This design was run with a modified .lib file in place of the original IHP SG13G2 PDK's. Gate delays, capacitances and power were changed (see the excerpt below), so these are not the results of the original IHP SG13G2. The PDK's .lef, .gds and wire RC files are unchanged.

[config.mk]
export PLATFORM = ihp-sg13g2
export DESIGN_NAME = rr_fifo_arbiter
export DESIGN_NICKNAME = d
export VERILOG_FILES = /design/src/rtl/rr_fifo_arbiter.sv
export SDC_FILE = /design/constraint.sdc
export NUM_CORES = 1
export LEC_CHECK = 0
export BUFFER_PORTS_ARGS = -buffer_cell sg13g2_buf_1
export CORE_MARGIN = 17
export CORE_UTILIZATION = 44
export CTS_CLUSTER_DIAMETER = 80
export CTS_CLUSTER_SIZE = 6
export DETAILED_ROUTE_END_ITERATION = 8
export LIB_FILES = /design/modified/sg13g2_stdcell_typ_1p20V_25C.lib
export PLACE_DENSITY = 0.74
export SLEW_MARGIN = 20
export SYNTH_ARGS = -nofsm -noshare
export SYNTH_HDL_FRONTEND = slang
export SYNTH_SLANG_ARGS = --single-unit
[constraint.sdc]
create_clock -name i_clk -period 0.9 [get_ports i_clk]
set_input_delay 0.045 -clock i_clk [delete_from_list [all_inputs] [get_ports i_clk]]
set_output_delay 0.045 -clock i_clk [all_outputs]
set_load 0.02 [all_outputs]
[src/rtl/rr_fifo_arbiter.sv]
// rr_fifo_arbiter
// Round-robin write arbiter that shares one FIFO write port between
// NUM_WRITERS writers. Each writer has its own 8-bit lane. At most one
// writer is granted per cycle. The chosen byte is registered onto o_data
// together with o_we, and the served writer gets a one-cycle o_ack.
//
// Ports
//   i_clk              single clock, rising edge
//   i_reset            synchronous, active-high reset
//   i_req              per-writer request
//   i_data             lane k = i_data[8k+7:8k]
//   i_fifo_full        FIFO cannot accept a write at this edge
//   i_fifo_almost_full FIFO has exactly one free slot
//   o_ack              one-hot (or zero) acknowledge of the byte being written
//   o_we               registered FIFO write enable
//   o_data             registered FIFO write data
//   o_grant_id         index of the writer being served
module rr_fifo_arbiter #(
    parameter int NUM_WRITERS = 4,
    parameter int ID_W        = $clog2(NUM_WRITERS)
) (
    input  logic                     i_clk,
    input  logic                     i_reset,
    input  logic [NUM_WRITERS-1:0]   i_req,
    input  logic [8*NUM_WRITERS-1:0] i_data,
    input  logic                     i_fifo_full,
    input  logic                     i_fifo_almost_full,
    output logic [NUM_WRITERS-1:0]   o_ack,
    output logic                     o_we,
    output logic [7:0]               o_data,
    output logic [ID_W-1:0]          o_grant_id
);

    logic [NUM_WRITERS-1:0] ack_q, ack_d;
    logic                   we_q, we_d;
    logic [7:0]             data_q, data_d;
    logic [ID_W-1:0]        gid_q, gid_d;
    logic [ID_W-1:0]        ptr_q, ptr_d;

    logic                   space_ok;
    logic [NUM_WRITERS-1:0] elig;
    logic                   grant;
    logic [ID_W-1:0]        sel;
    logic [ID_W:0]          idx;

    // The write currently on the bus consumes the last free slot when the
    // FIFO reports almost-full, so no new grant is allowed in that case.
    assign space_ok = !i_fifo_full && !(we_q && i_fifo_almost_full);

    // A writer that is being acked this cycle still shows its old byte, so it
    // is masked until the next edge.
    assign elig = i_req & ~ack_q & {NUM_WRITERS{space_ok}};

    // First eligible writer starting at ptr, wrapping at NUM_WRITERS.
    always_comb begin
        grant = 1'b0;
        sel   = '0;
        idx   = '0;
        for (int i = 0; i < NUM_WRITERS; i++) begin
            idx = {1'b0, ptr_q} + (ID_W+1)'(i);
            if (idx >= (ID_W+1)'(NUM_WRITERS)) begin
                idx = idx - (ID_W+1)'(NUM_WRITERS);
            end
            if (!grant && elig[idx[ID_W-1:0]]) begin
                grant = 1'b1;
                sel   = idx[ID_W-1:0];
            end
        end
    end

    always_comb begin
        we_d   = grant;
        ack_d  = '0;
        data_d = data_q;
        gid_d  = gid_q;
        ptr_d  = ptr_q;
        if (grant) begin
            ack_d[sel] = 1'b1;
            data_d     = i_data[8*sel +: 8];
            gid_d      = sel;
            ptr_d      = (sel == ID_W'(NUM_WRITERS-1)) ? '0 : sel + 1'b1;
        end
    end

    always_ff @(posedge i_clk) begin
        if (i_reset) begin
            we_q   <= 1'b0;
            ack_q  <= '0;
            data_q <= 8'h00;
            gid_q  <= '0;
            ptr_q  <= '0;
        end else begin
            we_q   <= we_d;
            ack_q  <= ack_d;
            data_q <= data_d;
            gid_q  <= gid_d;
            ptr_q  <= ptr_d;
        end
    end

    assign o_ack      = ack_q;
    assign o_we       = we_q;
    assign o_data     = data_q;
    assign o_grant_id = gid_q;

endmodule

[ihp-sg13g2_excerpts/config.mk]
# Some lines of ihp-sg13g2/config.mk
# A value set with ?= is a default, which the design's own settings replace.
export DONT_USE_CELLS += \
sg13g2_lgcp_1 \
sg13g2_sighold \
sg13g2_slgcp_1 \
sg13g2_dfrbp_2
export MIN_ROUTING_LAYER    ?= Metal2
export MAX_ROUTING_LAYER    ?= Metal5
[ihp-sg13g2_excerpts/tech.lef]
# Some lines of ihp-sg13g2/lef/sg13g2_tech.lef
LAYER Metal1
  TYPE ROUTING ;
  DIRECTION HORIZONTAL ;
  PITCH 0.42 ;
  WIDTH 0.16 ;
END Metal1
LAYER Metal2
  TYPE ROUTING ;
  DIRECTION VERTICAL ;
  PITCH 0.48 ;
  WIDTH 0.20 ;
END Metal2
LAYER Metal3
  TYPE ROUTING ;
  DIRECTION HORIZONTAL ;
  PITCH 0.42 ;
  WIDTH 0.20 ;
END Metal3
LAYER Metal4
  TYPE ROUTING ;
  DIRECTION VERTICAL ;
  PITCH 0.48 ;
  WIDTH 0.20 ;
END Metal4
LAYER Metal5
  TYPE ROUTING ;
  DIRECTION HORIZONTAL ;
  PITCH 0.42 ;
  WIDTH 0.20 ;
END Metal5
# Some lines of ihp-sg13g2/lef/sg13g2_stdcell.lef
SITE CoreSite
  CLASS CORE ;
  SIZE 0.48 BY 3.78 ;
END CoreSite
[ihp-sg13g2_excerpts/setRC.tcl]
# Some lines of ihp-sg13g2/setRC.tcl
# kohm/um and pF/um, for estimates until the routed wires are extracted.
set_layer_rc -layer Metal2 -resistance 2.53519E-03 -capacitance 1.69121E-04
set_layer_rc -layer Metal3 -resistance 1.54329E-03 -capacitance 1.82832E-04
set_layer_rc -layer Metal4 -resistance 6.31424E-04 -capacitance 1.66454E-04
set_layer_rc -layer Metal5 -resistance 6.84051E-04 -capacitance 8.57431E-05
set_wire_rc -signal -resistance 2.07259E-03 -capacitance 1.73072E-04
set_wire_rc -clock -resistance 2.48603E-03 -capacitance 1.44812E-04
[ihp-sg13g2_excerpts/modified/cells.lib]
/* modified .lib (not the original values) */
/* An excerpt, not the whole library; the values are the modified ones that the flow read. Cells:
   for some kinds of gate, the type with the most total area after synthesis of run 1. Some cells of
   the worst setup path after layout of run 1 are included. Delay tables are given for some arcs of
   that path, cut to the rows and columns near its slews and loads. Where several tables fit an
   arc's edges, the slowest sets its delay; tables that set no delay on this path are left out. The
   other tables are samples, cut to their first index points. Everything else is left out. */
/* /design/modified/sg13g2_stdcell_typ_1p20V_25C.lib (modified) */
library (sg13g2_stdcell_typ_1p20V_25C) {
  delay_model : table_lookup;
  capacitive_load_unit (1,pf);
  leakage_power_unit : "1pW";
  time_unit : "1ns";
  voltage_unit : "1V";
  nom_voltage : 1.2;
  power_lut_template (POWER_7x7ds1) {
    variable_1 : input_transition_time;
    variable_2 : total_output_net_capacitance;
  }
  lu_table_template (TIMING_DELAY_7x7ds1) {
    variable_1 : input_net_transition;
    variable_2 : total_output_net_capacitance;
  }
  power_lut_template (passive_POWER_7x1ds1) {
    variable_1 : input_transition_time;
  }
  cell (sg13g2_a221oi_1) {
    area : 14.5152;
    cell_leakage_power : 454.625;
    pin (Y) {
      direction : "output";
      function : "!((A1*A2)+(B1*B2)+C1)";
      max_capacitance : 0.3;
      timing () {
        related_pin : "A1";
        timing_sense : negative_unate;
        timing_type : combinational;
        when : "(A2 * B1 * !B2 * !C1)";
        cell_rise (TIMING_DELAY_7x7ds1) {
          index_1 ("0.0186, 0.0966");
          index_2 ("0.001, 0.0234");
          values ( \
            "0.064074, 0.18441", \
            "0.0810822, 0.20268" \
          );
        }
      }
      internal_power () {
        related_pin : "C1";
        rise_power (POWER_7x7ds1) {
          index_1 ("0.0186, 0.0966, 0.174");
          index_2 ("0.001, 0.0234, 0.039");
          values ( \
            "0.00193498, 0.00209721, 0.00209775", \
            "0.00186058, 0.00197313, 0.00199109", \
            "0.00193047, 0.0019757, 0.00196019" \
          );
        }
      }
    }
    pin (A1) {
      direction : "input";
      capacitance : 0.00341153;
      rise_capacitance : 0.00338244;
      fall_capacitance : 0.00344063;
    }
    pin (A2) {
      direction : "input";
      capacitance : 0.00345284;
      rise_capacitance : 0.00350837;
      fall_capacitance : 0.00339732;
    }
    pin (B1) {
      direction : "input";
      capacitance : 0.00336321;
      rise_capacitance : 0.00335364;
      fall_capacitance : 0.00337278;
    }
    pin (B2) {
      direction : "input";
      capacitance : 0.00347368;
      rise_capacitance : 0.00354804;
      fall_capacitance : 0.00339933;
    }
    pin (C1) {
      direction : "input";
      capacitance : 0.00328429;
      rise_capacitance : 0.00337338;
      fall_capacitance : 0.00319519;
    }
  }
  cell (sg13g2_and2_1) {
    area : 9.072;
    cell_leakage_power : 229.809;
    pin (X) {
      direction : "output";
      function : "(A*B)";
      max_capacitance : 0.3;
      timing () {
        related_pin : "A";
        timing_sense : positive_unate;
        timing_type : combinational;
        cell_rise (TIMING_DELAY_7x7ds1) {
          index_1 ("0.0186, 0.0966");
          index_2 ("0.001, 0.0234, 0.039");
          values ( \
            "0.0490601, 0.0999607, 0.132301", \
            "0.0728805, 0.124501, 0.156785" \
          );
        }
      }
    }
    pin (A) {
      direction : "input";
      capacitance : 0.00256799;
      rise_capacitance : 0.00256981;
      fall_capacitance : 0.00256615;
    }
    pin (B) {
      direction : "input";
      capacitance : 0.00256148;
      rise_capacitance : 0.00261539;
      fall_capacitance : 0.00250757;
    }
  }
  cell (sg13g2_buf_1) {
    area : 7.2576;
    pin (X) {
      direction : "output";
      function : "A";
      max_capacitance : 0.3;
      timing () {
        related_pin : "A";
        timing_sense : positive_unate;
        timing_type : combinational;
        cell_fall (TIMING_DELAY_7x7ds1) {
          index_1 ("0.0186, 0.0966");
          index_2 ("0.0234, 0.039");
          values ( \
            "0.0668924, 0.0885199", \
            "0.0881243, 0.109793" \
          );
        }
      }
    }
    pin (A) {
      direction : "input";
      capacitance : 0.00208232;
      rise_capacitance : 0.00210931;
      fall_capacitance : 0.00205533;
    }
  }
  cell (sg13g2_buf_8) {
    area : 23.5872;
    cell_leakage_power : 1669.38;
    pin (X) {
      direction : "output";
      function : "A";
      max_capacitance : 2.4;
    }
    pin (A) {
      direction : "input";
      capacitance : 0.00788052;
      rise_capacitance : 0.00801214;
      fall_capacitance : 0.0077489;
    }
  }
  cell (sg13g2_dfrbpq_1) {
    area : 48.9888;
    cell_leakage_power : 969.98;
    pin (Q) {
      direction : "output";
      function : "IQ";
      max_capacitance : 0.3;
      timing () {
        related_pin : "CLK";
        timing_sense : non_unate;
        timing_type : rising_edge;
        cell_rise (TIMING_DELAY_7x7ds1) {
          index_1 ("0.0186, 0.0966");
          index_2 ("0.001, 0.0234, 0.039");
          values ( \
            "0.0859716, 0.121856, 0.14568", \
            "0.106636, 0.142836, 0.166724" \
          );
        }
      }
    }
    pin (CLK) {
      direction : "input";
      capacitance : 0.00304665;
      rise_capacitance : 0.00326629;
      fall_capacitance : 0.0027904;
      internal_power () {
        rise_power (passive_POWER_7x1ds1) {
          index_1 ("0.0186, 0.0966, 0.174");
          values ( \
            "0.00563387, 0.00543685, 0.00545032" \
          );
        }
      }
    }
    pin (D) {
      direction : "input";
      capacitance : 0.00156158;
      rise_capacitance : 0.00155048;
      fall_capacitance : 0.00157269;
    }
    pin (RESET_B) {
      direction : "input";
      capacitance : 0.00559533;
      rise_capacitance : 0.00560625;
      fall_capacitance : 0.00558622;
    }
    ff (IQ,IQN) {
      clear : "RESET_B'";
      clocked_on : "CLK";
      next_state : "D";
    }
  }
  cell (sg13g2_inv_1) {
    area : 5.4432;
    cell_leakage_power : 129.787;
    pin (Y) {
      direction : "output";
      function : "!(A)";
      max_capacitance : 0.3;
      timing () {
        related_pin : "A";
        timing_sense : negative_unate;
        timing_type : combinational;
        cell_fall (TIMING_DELAY_7x7ds1) {
          index_1 ("0.0186, 0.0966, 0.174");
          index_2 ("0.001, 0.0234");
          values ( \
            "0.0176966, 0.0642119", \
            "0.0353189, 0.104886", \
            "0.0448621, 0.135187" \
          );
        }
      }
    }
    pin (A) {
      direction : "input";
      capacitance : 0.00381371;
      rise_capacitance : 0.00388254;
      fall_capacitance : 0.00374489;
    }
  }
  cell (sg13g2_mux2_1) {
    area : 18.144;
    pin (X) {
      direction : "output";
      function : "(!S*A0)+(S*A1)";
      max_capacitance : 0.3;
      timing () {
        related_pin : "S";
        timing_sense : negative_unate;
        timing_type : combinational;
        when : "(A0 * !A1)";
        cell_fall (TIMING_DELAY_7x7ds1) {
          index_1 ("0.0186, 0.0966");
          index_2 ("0.001, 0.0234");
          values ( \
            "0.102569, 0.151466", \
            "0.127274, 0.176118" \
          );
        }
      }
    }
    pin (A0) {
      direction : "input";
      capacitance : 0.00264152;
      rise_capacitance : 0.00268186;
      fall_capacitance : 0.00260118;
    }
    pin (A1) {
      direction : "input";
      capacitance : 0.00274038;
      rise_capacitance : 0.00278056;
      fall_capacitance : 0.0027002;
    }
    pin (S) {
      direction : "input";
      capacitance : 0.00479779;
      rise_capacitance : 0.00484176;
      fall_capacitance : 0.00475383;
    }
  }
  cell (sg13g2_mux4_1) {
    area : 38.1024;
    cell_leakage_power : 725.361;
    pin (X) {
      direction : "output";
      function : "(A0*(!S0*!S1))+(A1*(S0*!S1))+(A2*(!S0*S1))+(A3*(S0*S1))";
      max_capacitance : 0.3;
    }
    pin (A0) {
      direction : "input";
      capacitance : 0.00264328;
      rise_capacitance : 0.00268459;
      fall_capacitance : 0.00260197;
    }
    pin (A1) {
      direction : "input";
      capacitance : 0.00262175;
      rise_capacitance : 0.00266052;
      fall_capacitance : 0.00258299;
    }
    pin (A2) {
      direction : "input";
      capacitance : 0.002642;
      rise_capacitance : 0.00268166;
      fall_capacitance : 0.00260233;
    }
    pin (A3) {
      direction : "input";
      capacitance : 0.00270067;
      rise_capacitance : 0.00273922;
      fall_capacitance : 0.00266211;
    }
    pin (S0) {
      direction : "input";
      capacitance : 0.00783634;
      rise_capacitance : 0.00933913;
      fall_capacitance : 0.00633355;
    }
    pin (S1) {
      direction : "input";
      capacitance : 0.00476715;
      rise_capacitance : 0.00481964;
      fall_capacitance : 0.00471466;
    }
  }
  cell (sg13g2_nand2b_1) {
    area : 9.072;
    cell_leakage_power : 208.361;
    pin (Y) {
      direction : "output";
      function : "!(!A_N*B)";
      max_capacitance : 0.3;
      timing () {
        related_pin : "A_N";
        timing_sense : positive_unate;
        timing_type : combinational;
        cell_rise (TIMING_DELAY_7x7ds1) {
          index_1 ("0.0186, 0.0966, 0.174");
          index_2 ("0.001, 0.0234, 0.039");
          values ( \
            "0.0270867, 0.0611328, 0.0837637", \
            "0.0444294, 0.0787722, 0.1015", \
            "0.055367, 0.090024, 0.112716" \
          );
        }
      }
    }
    pin (A_N) {
      direction : "input";
      capacitance : 0.0024664;
      rise_capacitance : 0.00249931;
      fall_capacitance : 0.00243349;
    }
    pin (B) {
      direction : "input";
      capacitance : 0.00332791;
      rise_capacitance : 0.00345808;
      fall_capacitance : 0.00319774;
    }
  }
  cell (sg13g2_nor2_1) {
    area : 7.2576;
    cell_leakage_power : 119.41;
    pin (Y) {
      direction : "output";
      function : "!(A+B)";
      max_capacitance : 0.3;
      internal_power () {
        related_pin : "B";
        rise_power (POWER_7x7ds1) {
          index_1 ("0.0186, 0.0966");
          index_2 ("0.001, 0.0234");
          values ( \
            "0.00176056, 0.00208986", \
            "0.00169482, 0.00189022" \
          );
        }
      }
    }
    pin (A) {
      direction : "input";
      capacitance : 0.00322312;
      rise_capacitance : 0.00319291;
      fall_capacitance : 0.00325333;
    }
    pin (B) {
      direction : "input";
      capacitance : 0.0030942;
      rise_capacitance : 0.00317234;
      fall_capacitance : 0.00301606;
    }
  }
  cell (sg13g2_nor3_1) {
    area : 9.072;
    pin (Y) {
      direction : "output";
      function : "!(A+B+C)";
      max_capacitance : 0.3;
      timing () {
        related_pin : "B";
        timing_sense : negative_unate;
        timing_type : combinational;
        cell_fall (TIMING_DELAY_7x7ds1) {
          index_1 ("0.0186, 0.0966");
          index_2 ("0.001, 0.0234, 0.039");
          values ( \
            "0.0246242, 0.0691296, 0.0991413", \
            "0.0499773, 0.111074, 0.1433" \
          );
        }
      }
    }
    pin (A) {
      direction : "input";
      capacitance : 0.00319164;
      rise_capacitance : 0.00314834;
      fall_capacitance : 0.00323493;
    }
    pin (B) {
      direction : "input";
      capacitance : 0.0032036;
      rise_capacitance : 0.00319341;
      fall_capacitance : 0.00321379;
    }
    pin (C) {
      direction : "input";
      capacitance : 0.00307269;
      rise_capacitance : 0.00315475;
      fall_capacitance : 0.00299062;
    }
  }
  cell (sg13g2_o21ai_1) {
    area : 9.072;
    cell_leakage_power : 268.477;
    pin (Y) {
      direction : "output";
      function : "!((A1+A2)*B1)";
      max_capacitance : 0.3;
      timing () {
        related_pin : "A1";
        timing_sense : negative_unate;
        timing_type : combinational;
        cell_rise (TIMING_DELAY_7x7ds1) {
          index_1 ("0.0186, 0.0966");
          index_2 ("0.001, 0.0234, 0.039");
          values ( \
            "0.0621626, 0.207973, 0.307815", \
            "0.0886739, 0.23811, 0.338215" \
          );
        }
      }
    }
    pin (A1) {
      direction : "input";
      capacitance : 0.00377614;
      rise_capacitance : 0.00387988;
      fall_capacitance : 0.00367239;
    }
    pin (A2) {
      direction : "input";
      capacitance : 0.00374147;
      rise_capacitance : 0.00395084;
      fall_capacitance : 0.0035321;
    }
    pin (B1) {
      direction : "input";
      capacitance : 0.00359479;
      rise_capacitance : 0.00369557;
      fall_capacitance : 0.003494;
    }
  }
  cell (sg13g2_tiehi) {
    area : 7.2576;
    cell_leakage_power : 140.52;
    pin (L_HI) {
      direction : "output";
      function : "1";
    }
  }
}
(results with the modified .lib)
## Use of the excerpt's cells after synthesis of run 1

Instances and area:

| cell | count | area (µm²) |
|---|---|---|
| dfrbpq_1 | 17 | 832.8 |
| a221oi_1 | 11 | 159.7 |
| nor2_1 | 15 | 108.9 |
| mux4_1 | 2 | 76.2 |
| mux2_1 | 4 | 72.6 |
| o21ai_1 | 7 | 63.5 |
| buf_8 | 2 | 47.2 |
| nand2b_1 | 5 | 45.4 |
| nor3_1 | 5 | 45.4 |
| inv_1 | 5 | 27.2 |
| and2_1 | 2 | 18.1 |
| buf_1 | 2 | 14.5 |
| tiehi | 1 | 7.3 |
| other types (13) | 32 | 370.1 |
| all cells | 110 | 1,888.7 |

## Slew, load and delay along the final worst setup path of run 1

Loads are pin plus wire capacitance. Wire resistance can move a delay away from a plain table lookup.

- Path type: flip-flop to flip-flop
- Clock arrival at the launching flip-flop: 0.1150 ns

Arcs:

| cell | arc | edge in and out | input wire delay (ns) | slew at the input (ns) | output load (pF) | arc delay (ns) | output arrival (ns) |
|---|---|---|---|---|---|---|---|
| dfrbpq_1 | CLK->Q | rise->rise | 0.0000 | 0.0411 | 0.0244 | 0.1291 | 0.2441 |
| inv_1 | A->Y | rise->fall | 0.0003 | 0.0577 | 0.0098 | 0.0494 | 0.2939 |
| buf_1 | A->X | fall->fall | 0.0001 | 0.0379 | 0.0238 | 0.0727 | 0.3666 |
| a221oi_1 | A1->Y | fall->rise | 0.0002 | 0.0497 | 0.0077 | 0.1070 | 0.4738 |
| buf_2 | A->X | rise->rise | 0.0000 | 0.0963 | 0.0589 | 0.1113 | 0.5851 |
| mux2_1 | S->X | rise->fall | 0.0024 | 0.0787 | 0.0052 | 0.1306 | 0.7182 |
| a221oi_1 | B1->Y | fall->rise | 0.0000 | 0.0296 | 0.0076 | 0.0948 | 0.8130 |
| nor3_1 | B->Y | rise->fall | 0.0001 | 0.0958 | 0.0039 | 0.0575 | 0.8707 |

- Arrival time: 0.8707 ns
- Required time: 0.9492 ns
- Setup slack: 0.0785 ns

(results with the modified .lib)
==> results.json, run 1 <==
{
  "max-cap-violations": 0,
  "synth_seq_cells": 17,
  "outcome": "completed",
  "ctsHoldBuffers": 0,
  "clock.fmax_mhz": 1220,
  "synth_xor_area_share_pct": 0,
  "irDropWorstVdd_mv": 3.19,
  "cts_repair_resize_count": 0,
  "final_cells": 197,
  "ys_types": 26,
  "end_kind": "register",
  "grtUsageTotal_pct": 6.63,
  "fin_nets": 236,
  "overflow": 0,
  "cts_max_level": 2,
  "dieArea_sq_mm": 0.00990,
  "clk_path_buf_depth": 2,
  "leakage_nw": 223,
  "drtAntennaViolNets": 0,
  "cts_sinks": 17,
  "slew_headroom_pct": 90.3,
  "yosys_warnings": 1,
  "tightest_slew_ps": 244,
  "dpl.hpwl_microns": 3880,
  "synth_mux_area_share_pct": 11.0,
  "grt_max_degree": 9,
  "final_cell_mix": "buf_1, dfrbpq_1, tiehi",
  "skew_ps": 6.71,
  "finalCritPeriodShare_pct": 91.3,
  "routedWlPerCell_microns": 23.2,
  "die_x_microns": 99.5,
  "cts_made_buffers": 5,
  "drc": 0,
  "crit_top_cell": "a221oi_1",
  "drv_slew": 0,
  "area_growth_syn_to_layout_pct": 34.4,
  "port_buffers": 54,
  "worst-path-max-fanout": 7,
  "worstPathRequired_ps": 950,
  "syn-cell-area_sq_mm": 0.00189,
  "synth_compound_area_share_pct": 17.5,
  "critPathMaxStageDelay_ps": 130,
  "hold_class": "input pin to register",
  "path_class": "register to register",
  "start_util_pct": 48.2,
  "rsz0062_at_grt": "no",
  "drv_fanout": 0,
  "placed_cells": 186,
  "cts_setup_buffers": 0,
  "netlist_instances": 110,
  "p_per_area_mw_per_mm2": 472,
  "io_pins": 55,
  "place.gp.congestion": 0.574,
  "cp-start-kind": "register",
  "n_tap_cell": 0,
  "synth_comb_area_leader": "simple AND/OR/NAND/NOR gates",
  "viasPerCell": 5.38,
  "clkTransAtPathRegs_ps": 40,
  "insertedDiodeCount": 0,
  "cts_tree": "done",
  "avgSynthCellArea_sq_um": 17.2,
  "finalWirelength_microns": 4580,
  "antenna_found_initial": 0,
  "dr.first_iter.drc_count": 78,
  "synthSimpleGateAreaFrac_pct": 22.3,
  "seq_area_frac_synth_pct": 44.1,
  "die_h_microns": 99.5,
  "finalSetupTns_ps": 0,
  "crit_path_cell_trace": "inv_1, buf_1, a221oi_1, buf_2, mux2_1, a221oi_1, nor3_1",
  "core-area_sq_mm": 0.00392,
  "dr_total_vias": 1059,
  "insertion_delay_ps": 120,
  "cpLargestDelayFamily": "buffers and inverters",
  "layout-drive-gt1-share_pct": 10.7,
  "first_pass_iters": 4,
  "path_buf_inv": 3,
  "final_common_cell": "buf_1",
  "grt_pass1_wl_microns": 6930,
  "final_hold_viol_count": 0,
  "setup_viol": 0,
  "grt_pass1_vias": 1142,
  "cp_slowest_cell": "dfrbpq_1",
  "layout_min_cycle_time_ps": 821,
  "crit_arrival_ps": 870,
  "clockRootBuffer": "buf_2",
  "num_rows": 16
}
-- worst min-delay path, cell delays in order --
cell and delay [ps]:
buf_1 30, a221oi_1 60, a221oi_1 40
-- stage by stage --
stage               util, %  cell area (sq um)  total power [mW]  worst slack [ps]  hold slack [ps]
finish                 64.8               2540              1.20              78.5             82.1
floorplan                 -               2000             0.796               109             84.8
detailed placement     61.5               2410             0.888              43.6              159
CTS                    63.7               2500              1.20              50.4             80.5
global placement       61.5               2410             0.878              74.8              152
global route           64.8               2540              1.28              13.7             83.5
-- power breakdown --
group	switching [mW]	total (mW)	internal (mW)
Clock	0.191	0.306	0.115
Combinational	0.201	0.312	0.111
Sequential	0.0238	0.581	0.557
-- worst paths after layout --
path / start / to / slack (ps) / cells past startpoint
worst max-delay path: ptr_q[1] / o_data[3] / 80 / 7
worst min-delay path: i_data[30] / o_data[6] / 80 / 3
worst max register to register: ptr_q[1] / o_data[3] / 80 / 7
worst min register to register: o_data[2] / o_data[2] / 160 / 2
-- kinds of logic after synthesis --
group,count (synthesis)
simple gates,45
compound gates,29
flops,17
mux,9
buf+inv,9
other cells,1
-- sequential cells by signal (all words and copies together), names as in the netlist --
register	flops
o_grant_id	2
o_ack	4
o_data	8
ptr_q	2
o_we	1
-- layer usage --
layer	global-route usage, %	wire length [microns]
Metal2	17.1	2580
Metal3	10.3	1910
Metal4	0	86
Metal5	0	0
-- final cells by class --
cell class / instances / area (sq um)
Tie cell: 17 / 123
Timing Repair Buffer: 67 / 506
Inverter: 5 / 27.2
Sequential cell: 17 / 833
Fill cell: 221 / 1380
Clock buffer: 8 / 88.9
Multi-Input combinational cell: 83 / 960
-- synthesized netlist by cell type --
cell type | number | area, sq um
mux2_2 | 3 | 59.9
mux2_1 | 4 | 72.6
buf_8 | 2 | 47.2
nand3b_1 | 1 | 12.7
a21o_1 | 1 | 12.7
nand3_1 | 1 | 9.07
dfrbpq_1 | 17 | 833
nor2_1 | 15 | 109
nor4_1 | 1 | 10.9
inv_1 | 5 | 27.2
o21ai_1 | 7 | 63.5
and2_1 | 2 | 18.1
nand2b_1 | 5 | 45.4
nor2b_2 | 4 | 50.8
nor4_2 | 1 | 21.8
a21oi_1 | 8 | 72.6
a22oi_1 | 2 | 21.7
buf_1 | 2 | 14.5
tiehi | 1 | 7.26
a221oi_1 | 11 | 160
nand2_1 | 4 | 29.0
and3_1 | 1 | 12.7
nand2b_2 | 2 | 29.0
nor2b_1 | 3 | 27.2
mux4_1 | 2 | 76.2
nor3_1 | 5 | 45.4
Power figures use the tool's default switching activity.
==> inputs of run 2 (changes only) <==
--- a/config.mk
+++ b/config.mk
@@ -8,6 +8,7 @@
 export BUFFER_PORTS_ARGS = -buffer_cell sg13g2_buf_1
 export CORE_MARGIN = 17
 export CORE_UTILIZATION = 44
+export CTS_BUF_LIST = sg13g2_buf_4 sg13g2_buf_8
 export CTS_CLUSTER_DIAMETER = 80
 export CTS_CLUSTER_SIZE = 6
 export DETAILED_ROUTE_END_ITERATION = 8
(results with the modified .lib)
==> run 2 against run 1 <==
Compared with the run above: clock-buffer cell count stayed put; first-iteration DRC count is 14% lower; critical path depth stayed put; hold slack better by 2.6 ps; fmax is 1.6% lower; clock power is 17% higher; sequential power hardly changed; final area is 0.79% higher; via count hardly changed; clock skew is 2.9 ps lower; worst setup slack worse by 13 ps; routed wire length is 0.35% lower; critical path type unchanged; largest power group unchanged; highest routed layer unchanged.
==> results.json, run 2 (synthesis gave the netlist of run 1 again) <==
{
  "outcome": "completed",
  "leakage_nw": 222,
  "die_h_microns": 99.5,
  "drv_slew": 0,
  "drc": 0,
  "grtUsageTotal_pct": 6.63,
  "worst-path-max-fanout": 7,
  "finalSetupTns_ps": 0,
  "port_buffers": 54,
  "clock.fmax_mhz": 1200,
  "antenna_found_initial": 0,
  "hold_class": "input pin to register",
  "setup_viol": 0,
  "drv_fanout": 0,
  "setup_slack_ps": 65.1,
  "io_pins": 55,
  "final_hold_viol_count": 0,
  "first_pass_iters": 4,
  "tightest_slew_ps": 247,
  "clockRootBuffer": "buf_4",
  "ctsHoldBuffers": 0,
  "cts_max_level": 2,
  "cts_tree": "done",
  "die_x_microns": 99.5,
  "skew_ps": 3.84,
  "max-cap-violations": 0,
  "routedWlPerCell_microns": 23.3,
  "worstPathRequired_ps": 940,
  "drtAntennaViolNets": 0,
  "layout_min_cycle_time_ps": 835,
  "insertion_delay_ps": 110,
  "cp-startpoint": "o_ack[2]",
  "cts_made_buffers": 5,
  "power.internal_mw": 0.832,
  "rsz0062_at_grt": "no",
  "crit_arrival_ps": 880,
  "end_kind": "register",
  "clkTransAtPathRegs_ps": 30,
  "place.gp.congestion": 0.574,
  "area_growth_syn_to_layout_pct": 35.4,
  "grt_pass1_wl_microns": 6930,
  "insertedDiodeCount": 0,
  "share_comb_of_total_power_pct": 24.9,
  "fill_cells": 218,
  "slew_headroom_pct": 90.2,
  "final_common_cell": "buf_1",
  "dpl.hpwl_microns": 3880,
  "overflow": 0,
  "dieArea_sq_mm": 0.00990,
  "cts_sinks": 17,
  "n_tap_cell": 0,
  "hp-start": "i_data[30]",
  "r2r-start": "o_ack[2]",
  "num_rows": 16,
  "irDropWorstVdd_mv": 3.26,
  "placed_area_sq_mm": 0.00241,
  "switchingPower_mw": 0.421,
  "largest_reg_flops": 8,
  "cp-start-kind": "register",
  "p_per_area_mw_per_mm2": 490,
  "core-area_sq_mm": 0.00392,
  "power_frac_seq_pct": 46.5,
  "clk_path_buf_depth": 2,
  "finalWirelength_microns": 4560,
  "grt_pass1_vias": 1142,
  "path_class": "register to register",
  "final_cell_mix": "buf_1, dfrbpq_1, tiehi",
  "grt_max_degree": 9,
  "switching_share_pct": 33.6,
  "dr_total_vias": 1058,
  "fin_area_sq_mm": 0.00256,
  "place_ws_ps": 43.6,
  "finalCritPeriodShare_pct": 92.8,
  "fin_nets": 235,
  "viasPerCell": 5.40,
  "start_util_pct": 48.2,
  "final_cells": 196,
  "layout-drive-gt1-share_pct": 10.7,
  "clkPwrFrac_pct": 28.5,
  "dr.first_iter.drc_count": 67,
  "placed_cells": 186
}
run 2: metal layers:
metal / wire (microns) / share of wire, % / GRT usage [%] / vias to the layer above
Metal3: 1910 / 42 / 10.3 / 22
Metal2: 2560 / 56 / 17.1 / 463
Metal4: 83 / 1.8 / 0 / 0
Metal1: - / - / - / 573
Metal5: 0 / 0 / 0 / -
run 2: power by group through the flow:
stage / clock network [mW] / logic, mW / registers (mW)
6_report: 0.357 / 0.312 / 0.583
5_1_grt: 0.400 / 0.347 / 0.588
4_1_cts: 0.364 / 0.304 / 0.583
3_5_place_dp: 0 / 0.301 / 0.587
3_3_place_gp: 0 / 0.294 / 0.585
2_1_floorplan: 0 / 0.187 / 0.609
run 2: area by class of cell:
cell class | count | area (sq um) | area share [%]
inverter | 5 | 27.2 | 1.06
clock buffer | 8 | 116 | 4.54
timing repair buffer | 66 | 499 | 19.5
sequential | 17 | 833 | 32.6
tie | 17 | 123 | 4.82
multi-input combinational | 83 | 960 | 37.5
run 2: through the flow:
| step | utilization (%) | hold slack, ps | power [mW] |
|---|---|---|---|
| after global routing | 65.3 | 90.5 | 1.34 |
| after floorplan | - | 84.8 | 0.796 |
| after detailed placement | 61.5 | 159 | 0.888 |
| after global placement | 61.5 | 152 | 0.878 |
| final | 65.3 | 84.7 | 1.25 |
| after CTS | 64.4 | 82.2 | 1.25 |
run 2: critical path, cell delays in order, from the launching register on:
cell	delay, ps
dfrbpq_1	100
nor2b_2	110
nand3_1	60
a221oi_1	100
buf_2	110
mux2_1	130
a221oi_1	90
nor3_1	60
run 2: path summary, 6_finish.rpt:
check,endpoint,slack (ps),depth (start not counted)
worst max-delay path,o_data[3],70,7
worst min-delay path,o_data[6],80,3
worst max register to register,o_data[3],70,7
worst min register to register,o_data[2],160,2
run 2: repair_timing:
| action | in CTS | in global routing |
|---|---|---|
| setup buffers | 0 | 2 |
| setup endpoints to repair | 0 | 8 |
| resized for setup | 0 | 0 |
==> inputs of run 3 (changes only) <==
--- a/config.mk
+++ b/config.mk
@@ -5,7 +5,7 @@
 export SDC_FILE = /design/constraint.sdc
 export NUM_CORES = 1
 export LEC_CHECK = 0
-export BUFFER_PORTS_ARGS = -buffer_cell sg13g2_buf_1
+export BUFFER_PORTS_ARGS = -buffer_cell sg13g2_buf_2
 export CORE_MARGIN = 17
 export CORE_UTILIZATION = 44
 export CTS_BUF_LIST = sg13g2_buf_4 sg13g2_buf_8
(results with the modified .lib)
==> run 3 against run 2 <==
Compared with the run above: clock-buffer cell count unchanged; clock power about the same; sequential power about the same; core utilization up 3.1 points; final area up 4.7%; global-route usage up 0.43 points; combinational power up 6.7%; routed wire length up 4.6%; non-clock buffer count up 2; highest routed layer unchanged.
==> results.json, run 3 (synthesis gave the netlist of run 1 again) <==
{
  "regToRegSetupSlack_ps": 50,
  "timing.hold.ws_ps": 60.2,
  "cts_tree": "done",
  "finalSetupTns_ps": 0,
  "area_growth_syn_to_layout_pct": 41.8,
  "final_util_pct": 68.3,
  "placed_area_sq_mm": 0.00251,
  "max-cap-violations": 0,
  "final_cell_mix": "buf_2, dfrbpq_1, tiehi",
  "drv_slew": 0,
  "drv_fanout": 0,
  "path_class": "register to register",
  "wl_metal2_microns": 2690,
  "wl_metal4_microns": 127,
  "wl_metal3_microns": 1960,
  "worstPathRequired_ps": 940,
  "p_per_area_mw_per_mm2": 474,
  "overflow": 0,
  "die_x_microns": 99.5,
  "port_buffers": 54,
  "core-area_sq_mm": 0.00392,
  "antenna_found_initial": 0,
  "final_hold_viol_count": 0,
  "outcome": "completed",
  "cts_repair_resize_count": 0,
  "dr.first_iter.drc_count": 85,
  "clock.fmax_mhz": 1180,
  "grt_pass1_wl_microns": 7370,
  "slew_headroom_pct": 90.3,
  "irDropWorstVdd_mv": 3.01,
  "worst-path-max-fanout": 7,
  "hold_class": "input pin to register",
  "start_util_pct": 48.2,
  "insertedDiodeCount": 0,
  "drc": 0,
  "cp-start-kind": "register",
  "dpl.hpwl_microns": 3970,
  "place.gp.congestion": 0.584,
  "clkTransAtPathRegs_ps": 20,
  "grt_max_degree": 9,
  "fin_nets": 237,
  "clockRootBuffer": "buf_4",
  "fill_cells": 210,
  "tightest_slew_ps": 242,
  "fin_area_sq_mm": 0.00268,
  "cts_sinks": 17,
  "skew_ps": 2.76,
  "finalWirelength_microns": 4770,
  "multi_input_area_sq_um": 960,
  "regArea_sq_um": 833,
  "num_rows": 16,
  "largest_reg_flops": 8,
  "io_pins": 55,
  "dr_total_vias": 1053,
  "cts_max_level": 2,
  "final_common_cell": "buf_2",
  "grtUsageTotal_pct": 7.06,
  "viasPerCell": 5.32,
  "grt_pass1_vias": 1153,
  "cts_made_buffers": 5,
  "routedWlPerCell_microns": 24.1,
  "end_kind": "register",
  "setup_viol": 0,
  "die_h_microns": 99.5,
  "clk_path_buf_depth": 2,
  "crit_arrival_ps": 890,
  "finalPower_mw": 1.27,
  "dieArea_sq_mm": 0.00990,
  "leakage_nw": 216,
  "finalCritPeriodShare_pct": 94.2,
  "n_tap_cell": 0,
  "ctsHoldBuffers": 0,
  "cts_setup_buffers": 0,
  "drtAntennaViolNets": 0,
  "layout_min_cycle_time_ps": 848,
  "first_pass_iters": 4,
  "insertion_delay_ps": 110,
  "layout-drive-gt1-share_pct": 38.4
}
[run 3: changes by cell type in the layout (fill, tap and decap cells not counted)]
cell,change
buf_4,+1
buf_2,+54
buf_1,-53
[run 3: path summary, 6_finish.rpt]
path,start,to,cells past startpoint
max,o_ack[2],o_data[3],7
min,i_reset,o_data[5],2
max reg2reg,o_ack[2],o_data[3],7
min reg2reg,o_data[1],o_data[1],2
[run 3: per-stage QoR]
stage | worst slack [ps] | std cells
after detailed placement | 43.6 | 186
after global routing | -8.46 | 198
after CTS | 58.2 | 194
after global placement | 93.1 | 186
after floorplan | 109 | 126
final | 52.4 | 198
[run 3: cell type report]
class                   count  area share [%]
flip-flops and latches     17            31.1
tie cells                  17            4.61
clock buffers               8            4.34
inverters                   5            1.02
multi-input cells          83            35.8
repair buffers             68            23.1
[run 3: critical path, stage by stage (launching register included)]
cell      delay [ps]
dfrbpq_1         100
nor2b_2          100
nand3_1           60
a221oi_1         110
buf_2            110
mux2_1           140
a221oi_1         100
nor3_1            60
[run 3: layer usage]
| metal | vias up | share of wire (%) | GRT usage, % |
|---|---|---|---|
| Metal1 | 579 | - | - |
| Metal5 | - | 0 | 0 |
| Metal4 | 0 | 2.7 | 0.0501 |
| Metal3 | 22 | 41 | 11.0 |
| Metal2 | 452 | 56 | 18.1 |
[run 3: power breakdown]
group	internal (mW)	switching (mW)
Clock	0.162	0.191
Combinational	0.126	0.207
Sequential	0.559	0.0243
